### config.mk
export PLATFORM = asap7
export DESIGN_NAME = acumulador_pontos
export DESIGN_NICKNAME = d
export VERILOG_FILES = /design/src/rtl/acumulador_pontos_pkg.sv /design/src/rtl/conversor_bin_bcd.sv /design/src/rtl/acumulador_pontos.sv
export SDC_FILE = /design/constraint.sdc
export NUM_CORES = 1
export LEC_CHECK = 0
export BUFFER_PORTS_ARGS = -buffer_cell BUFx2_ASAP7_75t_R
export CELL_PAD_IN_SITES_DETAIL_PLACEMENT = 1
export CELL_PAD_IN_SITES_GLOBAL_PLACEMENT = 1
export CORE_MARGIN = 1
export CORE_UTILIZATION = 49
export CORNER = BC
export CTS_CLUSTER_DIAMETER = 5
export DETAILED_ROUTE_END_ITERATION = 16
export PLACE_DENSITY = 0.88
export SYNTH_ARGS = -nofsm -noshare
export SYNTH_HDL_FRONTEND = slang
export SYNTH_SLANG_ARGS = --single-unit
### constraint.sdc
# times in ps, capacitances in fF
create_clock -name clk -period 720 [get_ports clk]
set_input_delay 108 -clock clk [delete_from_list [all_inputs] [get_ports clk]]
set_output_delay 108 -clock clk [all_outputs]
set_load 5 [all_outputs]
### src/rtl/acumulador_pontos_pkg.sv
// Shared definitions for the team score register: score limit, FSM states
// and the add/subtract operation encoding.
package acumulador_pontos_pkg;

    localparam int unsigned MAX_SCORE = 99;

    typedef enum logic [1:0] {
        ST_IDLE  = 2'd0,
        ST_CHECK = 2'd1,
        ST_WAIT  = 2'd2
    } state_t;

    typedef enum logic {
        OP_ADD = 1'b0,
        OP_SUB = 1'b1
    } op_t;

endpackage

### src/rtl/conversor_bin_bcd.sv
// Combinational binary to two-digit BCD conversion for the 7-segment drivers.
// Valid for inputs 0..99.
module conversor_bin_bcd #(
    parameter int unsigned SCORE_W = 7
) (
    input  logic [SCORE_W-1:0] bin_i,
    output logic [3:0]         dezena_o,
    output logic [3:0]         unidade_o
);

    assign dezena_o  = 4'(bin_i / SCORE_W'(10));
    assign unidade_o = 4'(bin_i % SCORE_W'(10));

endmodule

### src/rtl/acumulador_pontos.sv
// Score register for one team: performs confirmed, guarded add/subtract
// requests of 1..3 points, keeps the score within 0..MAX_SCORE and exposes
// it as binary and registered BCD digits.
module acumulador_pontos #(
    parameter int unsigned SCORE_W   = 7,
    parameter int unsigned PTS_W     = 2,
    parameter int unsigned MAX_SCORE = acumulador_pontos_pkg::MAX_SCORE
) (
    input  logic               clk,
    input  logic               rst_n,
    input  logic               chavePN,
    input  logic [PTS_W-1:0]   pontos,
    input  logic               btn_confirm,
    input  logic               zerar,
    output logic [SCORE_W-1:0] score,
    output logic [3:0]         dezena,
    output logic [3:0]         unidade,
    output logic               erro,
    output logic               busy
);

    import acumulador_pontos_pkg::*;

    state_t             state_q;
    op_t                op_q;
    logic [PTS_W-1:0]   pts_q;
    logic [SCORE_W-1:0] score_q;
    logic [SCORE_W-1:0] score_d;
    logic               erro_q;
    logic               btn_q;
    logic               armed_q;
    logic               btn_edge;
    logic               chk_reject;
    logic [SCORE_W:0]   sum_w;
    logic [3:0]         dezena_q;
    logic [3:0]         unidade_q;
    logic [3:0]         dezena_c;
    logic [3:0]         unidade_c;

    // armed_q is low only in the first cycle after reset, so a button held
    // through reset release cannot be mistaken for a fresh press.
    assign btn_edge = btn_confirm & ~btn_q & armed_q;

    // Sum is one bit wider than the score so an overflowing add cannot wrap.
    assign sum_w = {1'b0, score_q} + (SCORE_W+1)'(pts_q);

    // Guard evaluation for the latched request and the resulting score.
    always_comb begin
        chk_reject = 1'b0;
        score_d    = score_q;
        if (op_q == OP_SUB) begin
            if (score_q < SCORE_W'(pts_q)) chk_reject = 1'b1;
            else                           score_d    = score_q - SCORE_W'(pts_q);
        end else begin
            if (sum_w > (SCORE_W+1)'(MAX_SCORE)) chk_reject = 1'b1;
            else                                 score_d    = sum_w[SCORE_W-1:0];
        end
    end

    // Request FSM: latch on a confirmed edge, apply once, wait for release.
    always_ff @(posedge clk or negedge rst_n) begin
        if (!rst_n) begin
            state_q <= ST_IDLE;
            op_q    <= OP_ADD;
            pts_q   <= '0;
            score_q <= '0;
            erro_q  <= 1'b0;
            btn_q   <= 1'b0;
            armed_q <= 1'b0;
        end else begin
            btn_q   <= btn_confirm;
            armed_q <= 1'b1;
            if (zerar) begin
                score_q <= '0;
                erro_q  <= 1'b0;
                state_q <= btn_confirm ? ST_WAIT : ST_IDLE;
            end else begin
                unique case (state_q)
                    ST_IDLE: begin
                        if (btn_edge && pontos != '0) begin
                            op_q    <= op_t'(chavePN);
                            pts_q   <= pontos;
                            state_q <= ST_CHECK;
                        end
                    end
                    ST_CHECK: begin
                        if (chk_reject) begin
                            erro_q <= 1'b1;
                        end else begin
                            score_q <= score_d;
                            erro_q  <= 1'b0;
                        end
                        state_q <= ST_WAIT;
                    end
                    ST_WAIT: begin
                        if (!btn_confirm) state_q <= ST_IDLE;
                    end
                    default: state_q <= ST_IDLE;
                endcase
            end
        end
    end

    conversor_bin_bcd #(
        .SCORE_W (SCORE_W)
    ) u_bcd (
        .bin_i     (score_q),
        .dezena_o  (dezena_c),
        .unidade_o (unidade_c)
    );

    // BCD digits registered from the score, one cycle behind it.
    always_ff @(posedge clk or negedge rst_n) begin
        if (!rst_n) begin
            dezena_q  <= '0;
            unidade_q <= '0;
        end else begin
            dezena_q  <= dezena_c;
            unidade_q <= unidade_c;
        end
    end

    assign score   = score_q;
    assign dezena  = dezena_q;
    assign unidade = unidade_q;
    assign erro    = erro_q;
    assign busy    = (state_q != ST_IDLE);

endmodule

==> results of run 1 <==
-- cells by family (layout without fill, tap and decap cells) --
logic type / Yosys count / count (layout) / synth area share [%]
DFF: 23 / 23 / 37.2
and+or+nand+nor: 62 / 62 / 25.6
xor gates and xnor gates: 3 / 3 / 2.05
AOI/OAI and AO/OA: 46 / 46 / 22.7
adders and majority gates: 3 / 3 / 2.30
other: 1 / 24 / 0.186
buffers and inverters: 38 / 51 / 10.0
-- cells in the final DEF, fill, tap and decap left out, types with 3 or more instances in the layout --
master / netlist / routed
AO221x1: 3 / 3
AO32x1: 3 / 3
AND3x1: 8 / 8
OR2x2: 5 / 5
AND3x2: 3 / 3
AO21x1: 16 / 16
OA21x2: 5 / 5
NOR2x1: 5 / 5
NAND3x1: 3 / 3
BUFx2: 10 / 26
AND4x1: 8 / 8
DFFASRHQNx1: 23 / 23
INVx1: 21 / 21
OAI21x1: 9 / 9
INVx2: 3 / 3
XNOR2x2: 3 / 3
OR3x1: 7 / 7
AND2x2: 5 / 5
TIEHIx1: 1 / 24
NAND2x1: 11 / 11
-- final cells by class --
type	count	area [um^2]
Timing Repair Buffer	23	1.68
Clock inverter	1	0.0875
Sequential cell	23	8.72
Inverter	24	1.09
Clock buffer	3	0.219
Multi-Input combinational cell	114	12.3
Tap cell	50	1.46
Fill cell	353	19.6
Tie cell	24	1.05
-- registers in the layout (all words and copies together), names as in the netlist --
register / count
score: 7
unidade: 4
pts_q: 2
dezena: 4
state_q: 2
armed_q: 1
op_q: 1
btn_q: 1
erro: 1
-- power breakdown --
part           switching (mW)  internal (mW)  leakage (nW)  total [mW]
Sequential             0.0338         0.0601          2.53      0.0939
Combinational          0.0985         0.0843          10.1       0.183
Clock                  0.0164        0.00671         0.196      0.0231
Total                   0.149          0.151          12.9       0.300
-- routing by layer --
| metal | wire length (um) | vias to the layer above | global-route usage [%] |
|---|---|---|---|
| M6 | 0 | 0 | 0 |
| M5 | 12 | 0 | 1.65 |
| M2 | 176 | 981 | 18.2 |
| M1 | - | 654 | - |
| M7 | 0 | - | 0 |
| M3 | 249 | 89 | 16.8 |
| M4 | 36 | 16 | 1.73 |
-- worst paths after layout --
path                       startpoint         end  slack (ps)  depth (start not counted)
setup / recovery             score[6]    score[6]         402                          2
hold / removal               score[0]  unidade[0]          49                          1
setup reg to reg             score[1]    score[4]         428                          7
hold reg to reg              score[0]  unidade[0]          49                          1
max in group asynchronous       rst_n  unidade[3]         626                          1
min in group asynchronous       rst_n     armed_q          75                          1
-- worst max-delay path: stages (launching register included) --
cell and delay, ps:
DFFASRHQNx1 85, INVx1 54, BUFx2 31
-- synth_stat cells --
cell / number
FAx1: 2
NOR2x1: 5
BUFx4f: 2
NAND2x1: 11
DFFASRHQNx1: 23
MAJx2: 1
OA211x2: 2
OR5x1: 2
XNOR2x2: 3
AOI21x1: 2
INVx2: 3
BUFx6f: 2
AO222x2: 1
AND2x2: 5
BUFx2: 10
AO32x1: 3
AND3x1: 8
AO221x1: 3
AND5x1: 2
OR3x1: 7
NAND3x1: 3
INVx1: 21
NAND2x2: 1
AO31x2: 1
TIEHIx1: 1
OA21x2: 5
AO211x2: 1
AND4x1: 8
OAI21x1: 9
AO21x1: 16
OR2x2: 5
OAI22x1: 2
OR4x1: 2
AOI211x1: 1
AND3x2: 3
==> results.yml, run 1 <==
run_status:
  status: "complete, no violations"
grt:
  grt_max_degree: 24
  track_usage_pct: 7.97
  grt_pass1_vias: 1723
  grt_pass1_wl_um: 806
  grt_overflow: 0
cts:
  clk_latency_ps: 38
  cts.reportedPaths.clkPinSlew_ps: 32
  root_buffer: "BUFx2"
  clock_path_buffers: 2
  holdBufCountCts: 0
  cts_resized: 0
  cts_setup_buffers: 0
  cts_max_level: 1
  clkSinkCount: 23
  cts_tree: "done"
  cts_buffers: 3
layout:
  antenna_cells: 0
  fin_util_pct: 57.6
  areaGrowthSynthToFinish_pct: 13.6
  drive_above_1_share_pct: 27.4
  fin_area_um2: 26.7
  instances_no_fill: 262
  layout.nets: 222
power_and_ir_drop:
  power_density_mw_per_mm2: 11300
  power.total_uw: 300
  power.leakage_nw: 12.9
  vdd_ir_drop_max_mv: 1.71
sta:
  drv_slew: 0
  relSlewSlack_pct: 64.6
  holdWs_ps: 48.9
  fin_skew_ps: 3.73
  setup_viol: 0
  rsz0062_at_grt: "false"
  worst_pin_slew_ps: 113
  setup_tns_ps: 0
  fin_crit_sh_pct: 44.1
  fmax_ghz: 3.15
  finalHoldViolCount: 0
  fin_crit_ps: 318
  fin_ws_ps: 402
min_path:
  hold_class: "reg2reg"
critical_path:
  cp.required_ps: 612
  critPathLaunchType: "flop"
  worst-path-max-fanout: 16
  worstSetupPathType: "reg2out"
  cp.arrival_ps: 210
  critPathCaptureType: "output port"
placement:
  pre_cts_ws_ps: 435
  portBuffers: 23
  hpwl_um: 367
  place_congestion: 0.485
  place_area_um2: 26.3
  placedCellCount: 258
die:
  io_pins: 24
  fp-row-count: 25
  die_w_um: 8.92
  initial_core_util_pct: 50.7
  die_h_um: 8.92
  core-area_um2: 46.3
  die-area_um2: 79.5
yosys:
  yosysWarnings: 1
  netlist_area_um2: 23.5
  ys_seq_area_share_pct: 37.2
  synth_seq_cells: 23
  yosysTopAreaCellShare_pct: 37.2
  synth_top_cell_by_area: "DFFASRHQNx1"
  syn_avg_cell_area_um2: 0.133
  synth.area.top_cells: "DFFASRHQNx1 37%, AO21x1 6.0%, OAI21x1 4.5%"
  postSynthCellCount: 176
  ys_types: 35
run:
  maxCapViolations: 0
detailed_routing:
  vias: 1740
  drtPass1Iterations: 4
  drc: 0
  ant_nets: 0
  wl_per_cell_um: 1.81
  wl_um: 474
  vias_per_cell: 6.64
  drtIter0Drc: 65
Note: power is estimated with default switching activity, not from simulation.
==> run 2: changes to the inputs <==
Settings changed: CORE_UTILIZATION 49 to 46, PLACE_DENSITY 0.88 to 0.83.
Clock period 720 ps to 320 ps, I/O delays scaled along.
==> results.yml, run 2 (synthesis results as in run 1) <==
sta:
  rsz0062_at_grt: "false"
  fmax_ghz: 3.87
  worst_pin_slew_ps: 98.4
  finalHoldViolCount: 0
  relSlewSlack_pct: 69.3
  fin_crit_ps: 259
  setup_viol: 0
  fin_skew_ps: 3.60
  setup_tns_ps: 0
  fin_crit_sh_pct: 80.8
  drv_slew: 0
layout:
  largest_reg_flops: 7
  seqCellArea_um2: 8.72
  multi_input_area_um2: 12.3
  final_cell_mix: "27 x BUFx2, 24 x TIEHIx1, 23 x DFFASRHQNx1"
  instances_no_fill: 269
  antenna_cells: 0
  fin_util_pct: 54.6
  fin_area_um2: 27.1
  areaGrowthSynthToFinish_pct: 15.7
  layout.nets: 227
  final_common_cell: "BUFx2"
  nFillCells: 364
  drive_above_1_share_pct: 29.0
placement:
  place_area_um2: 26.8
  portBuffers: 23
  placedCellCount: 265
  hpwl_um: 369
  place_congestion: 0.496
grt:
  grt_overflow: 0
  grt_pass1_wl_um: 815
  grt_pass1_vias: 1736
  track_usage_pct: 7.36
  grt_max_degree: 24
power_and_ir_drop:
  p_switching_uw: 334
  power_density_mw_per_mm2: 25200
  p_int_uw: 351
  seqPwrFrac_pct: 24.5
  power.leakage_nw: 13.4
  p_comb_share_pct: 68.3
  clkPwrFrac_pct: 7.2
  swShare_pct: 48.7
  vdd_ir_drop_max_mv: 4.25
cts:
  cts.reportedPaths.clkPinSlew_ps: 29
  holdBufCountCts: 0
  cts_resized: 0
  clkSinkCount: 23
  clock_path_buffers: 2
  cts_buffers: 3
  cts_max_level: 1
  root_buffer: "BUFx2"
  clk_latency_ps: 36
  cts_setup_buffers: 0
  cts_tree: "done"
detailed_routing:
  vias: 1800
  wl_um: 474
  ant_nets: 0
  drtPass1Iterations: 4
  drtIter0Drc: 60
  wl_per_cell_um: 1.76
  drc: 0
  vias_per_cell: 6.69
min_path:
  hold_class: "in2reg"
  hold_start: "btn_confirm"
die:
  fp-row-count: 26
  die-area_um2: 83.6
  die_w_um: 9.14
  core-area_um2: 49.7
  initial_core_util_pct: 47.2
  io_pins: 24
  die_h_um: 9.14
critical_path:
  crit_start: "pts_q[0]"
  cp.arrival_ps: 281
  worstSetupPathType: "reg2reg"
  cp.required_ps: 343
  critPathCaptureType: "flop"
  critPathLaunchType: "flop"
  worst-path-max-fanout: 13
  r2r_start: "pts_q[0]"
run:
  maxCapViolations: 0
run_status:
  status: "complete, no violations"
-- run 2: area by class of cell --
class | instances | area share, %
Clock buffer | 4 | 1.07
Inverter | 24 | 4.03
Multi-Input combinational cell | 114 | 45.5
Tap cell | 52 | 5.59
Tie cell | 24 | 3.87
Timing Repair Buffer | 28 | 7.79
Sequential cell | 23 | 32.1
-- run 2: worst paths after layout --
kind | endpoint | slack, ps | depth (start not counted)
max reg2reg | score[3] | 61 | 8
max | score[3] | 61 | 8
min | btn_q | 10 | 1
min reg2reg | unidade[0] | 50 | 1
max in group asynchronous | score[2] | 284 | 1
min in group asynchronous | armed_q | 17 | 1
-- run 2: stage by stage --
stage,worst slack (ps),total power [mW],hold slack (ps)
final,61.5,0.685,9.81
after detailed placement,68.5,0.636,49.8
after CTS,63.6,0.684,8.60
after global placement,71.5,0.627,49.3
after floorplan,61.9,0.578,31.1
after global routing,55.1,0.709,7.55
-- run 2: layer usage --
layer / global-route usage, % / vias up / wire length [um]
M1: - / 664 / -
M2: 15.8 / 999 / 165
M3: 15.6 / 119 / 246
M4: 1.77 / 18 / 47
M5: 2.35 / 0 / 15
M6: 0 / 0 / 0
M7: 0 / - / 0
-- run 2: power groups by stage --
stage	registers, mW	clock network [mW]	logic (mW)
floorplan	0.158	0	0.419
CTS	0.168	0.0505	0.466
global route	0.170	0.0528	0.486
global placement	0.169	0	0.457
finish	0.168	0.0493	0.468
detailed placement	0.171	0	0.466
-- run 2: worst max-delay path, stage by stage, from the launching register on --
cell         delay (ps)
DFFASRHQNx1          52
INVx1                15
NAND2x1              13
FAx1                 31
NAND3x1              27
OR5x1                26
AND3x2               41
AND4x1               26
AO21x1               12
==> run 3: changes to the inputs <==
Settings changed: ABC_AREA set to 1, CORE_UTILIZATION 46 to 41, PLACE_DENSITY 0.83 to 0.79.
Clock period 320 ps to 230 ps, I/O delays scaled along.
==> results.yml, run 3 <==
critical_path:
  critPathCaptureType: "flop"
  cp.required_ps: 255
  reg2regPathDepth: 11
  cp.arrival_ps: 283
  worstSetupPathType: "reg2reg"
  critPathLaunchType: "flop"
  timing.rr.end: "score[6]"
  r2r_setup_slack_ps: -27
  r2r_start: "pts_q[0]"
  worst-path-max-fanout: 4
detailed_routing:
  drtIter0Drc: 38
  drc: 0
  drtPass1Iterations: 2
  vias: 1726
  vias_per_cell: 5.44
  wl_per_cell_um: 1.45
  ant_nets: 0
  wl_um: 461
die:
  io_pins: 24
  die_h_um: 9.46
  initial_core_util_pct: 42.3
  core-area_um2: 53.9
  die-area_um2: 89.4
  die_w_um: 9.46
  fp-row-count: 27
cts:
  cts_buffers: 3
  cts.reportedPaths.clkPinSlew_ps: 32
  clock_path_buffers: 2
  clkSinkCount: 23
  cts_tree: "done"
  cts_max_level: 1
  root_buffer: "BUFx2"
  clk_latency_ps: 38
sta:
  rsz0062_at_grt: "true"
  relSlewSlack_pct: 75.9
  fin_crit_sh_pct: 112
  fin_ws_ps: -27.2
  drv_slew: 0
  finalHoldViolCount: 0
  fmax_ghz: 3.89
  fin_skew_ps: 3.68
  fin_crit_ps: 257
  setup_viol: 12
  holdWs_ps: 1.98
  worst_pin_slew_ps: 77.0
power_and_ir_drop:
  seqPwrFrac_pct: 17.1
  p_comb_share_pct: 75.6
  p_switching_uw: 608
  power.leakage_nw: 18.2
  clkPwrFrac_pct: 7.2
  p_int_uw: 743
  power_density_mw_per_mm2: 42800
  swShare_pct: 45.0
  vdd_ir_drop_max_mv: 7.56
  power.total_mw: 1.35
layout:
  areaGrowthSynthToFinish_pct: 38.5
  instances_no_fill: 317
  fin_util_pct: 58.5
  antenna_cells: 0
  final_cell_mix: "39 x BUFx3, 29 x INVx1, 27 x BUFx2"
  layout.nets: 273
  nFillCells: 416
  largest_reg_flops: 7
  final_common_cell: "BUFx3"
  drive_above_1_share_pct: 41.4
  fin_area_um2: 31.6
run_status:
  failed_checks: "negative setup slack"
  status: "finished with violations"
yosys:
  synth_ff_type: "DFFASRHQNx1"
  synth_top_cell_by_area: "DFFASRHQNx1"
  async_flop_share_pct: 100
  synthTopCellsByCount: "30 x INVx1, 23 x DFFASRHQNx1, 16 x NOR2x1, 15 x AO21x1, 12 x AND3x1"
  postSynthCellCount: 172
  ys_seq_area_share_pct: 38.3
  syn_avg_cell_area_um2: 0.132
  synth.area.top_cells: "DFFASRHQNx1 38%, NOR2x1 6.1%, AO21x1 5.8%"
  synth_seq_cells: 23
  yosysTopAreaCellShare_pct: 38.3
  yosysWarnings: 1
  synth.most_common_cell: "INVx1"
  netlist_area_um2: 22.8
  ys_types: 34
placement:
  portBuffers: 23
  placedCellCount: 302
  place_area_um2: 29.9
  place_congestion: 0.535
  hpwl_um: 355
grt:
  grt_pass1_vias: 1797
  track_usage_pct: 7.08
  grt_max_degree: 24
  grt_overflow: 0
  grt_pass1_wl_um: 809
run:
  maxCapViolations: 0
min_path:
  hold_class: "in2async"
-- run 3: changes by cell type after synthesis, moves of 6 or more --
cell    previous run  this run
NOR2x1             5        16
AND4x1             8         1
INVx1             21        30
OR3x1              7         1
BUFx2             10         2
XOR2x2             0         7
-- run 3: worst max path at each step --
stage,startpoint,end
global placement,pts_q[0],score[5]
floorplan,score[1],score[6]
detailed placement,pts_q[0],score[5]
global route,pts_q[0],score[6]
finish,pts_q[0],score[6]
CTS,score[0],score[6]
-- run 3: worst max-delay path, cell delays in order, from the launching register on --
cell	delay [ps]
DFFASRHQNx1	51
NOR2x1	17
FAx1	25
NOR2x1	15
AND2x2	20
XOR2x2	20
OR4x1	29
NAND2x2	15
NAND2x2	12
INVx2	8
AO21x1	14
AND3x1	17
-- run 3: repair_timing --
item / 4_1_cts / 5_1_grt
gates resized for setup: 4 / 0
setup buffers: 7 / 3
hold buffers: 1 / 0
hold endpoints to repair: 1 / 0
pin swaps: 13 / 2
endpoints found under the setup margin: 12 / 12
-- run 3: cells by family after synthesis --
| kind of cell | Yosys count | synth area share (%) |
|---|---|---|
| other cells | 1 | 0.192 |
| fa+ha+maj | 2 | 1.79 |
| buf+inv | 40 | 9.66 |
| simple gates | 60 | 25.4 |
| flops | 23 | 38.3 |
| xor+xnor | 9 | 6.40 |
| compound gates | 37 | 18.3 |
-- run 3: power groups by stage --
| stage | registers (mW) | logic, mW | clock network [mW] |
|---|---|---|---|
| final | 0.231 | 1.02 | 0.0978 |
| after global routing | 0.234 | 1.07 | 0.102 |
| after CTS | 0.232 | 1.00 | 0.0987 |
| after detailed placement | 0.237 | 0.959 | 0 |
| after global placement | 0.236 | 0.947 | 0 |
| after floorplan | 0.245 | 0.713 | 0 |
-- run 3: layer usage --
metal  GRT usage [%]  wire, um  share of wire, %
M3              16.0       252                55
M7                 0         0                 0
M6                 0         0                 0
M4              1.62        27               5.9
M5              1.79        13               2.8
M2              14.6       168                36
-- run 3: per-stage QoR --
stage / setup WS [ps] / setup TNS (ps)
4_1_cts: -24.3 / -187
3_5_place_dp: -29.6 / -213
2_1_floorplan: -36.7 / -231
3_3_place_gp: -25.8 / -180
5_1_grt: -36.3 / -311
6_report: -27.2 / -209
-- run 3: layout make-up --
type                            count  area (um^2)  area share, %
Timing Repair Buffer               68         5.89           18.7
Tap cell                           54         1.57           4.99
Clock buffer                        4        0.452           1.43
Tie cell                           24         1.05           3.33
Multi-Input combinational cell    108         12.1           38.2
Sequential cell                    23         8.72           27.6
Inverter                           36         1.82           5.77
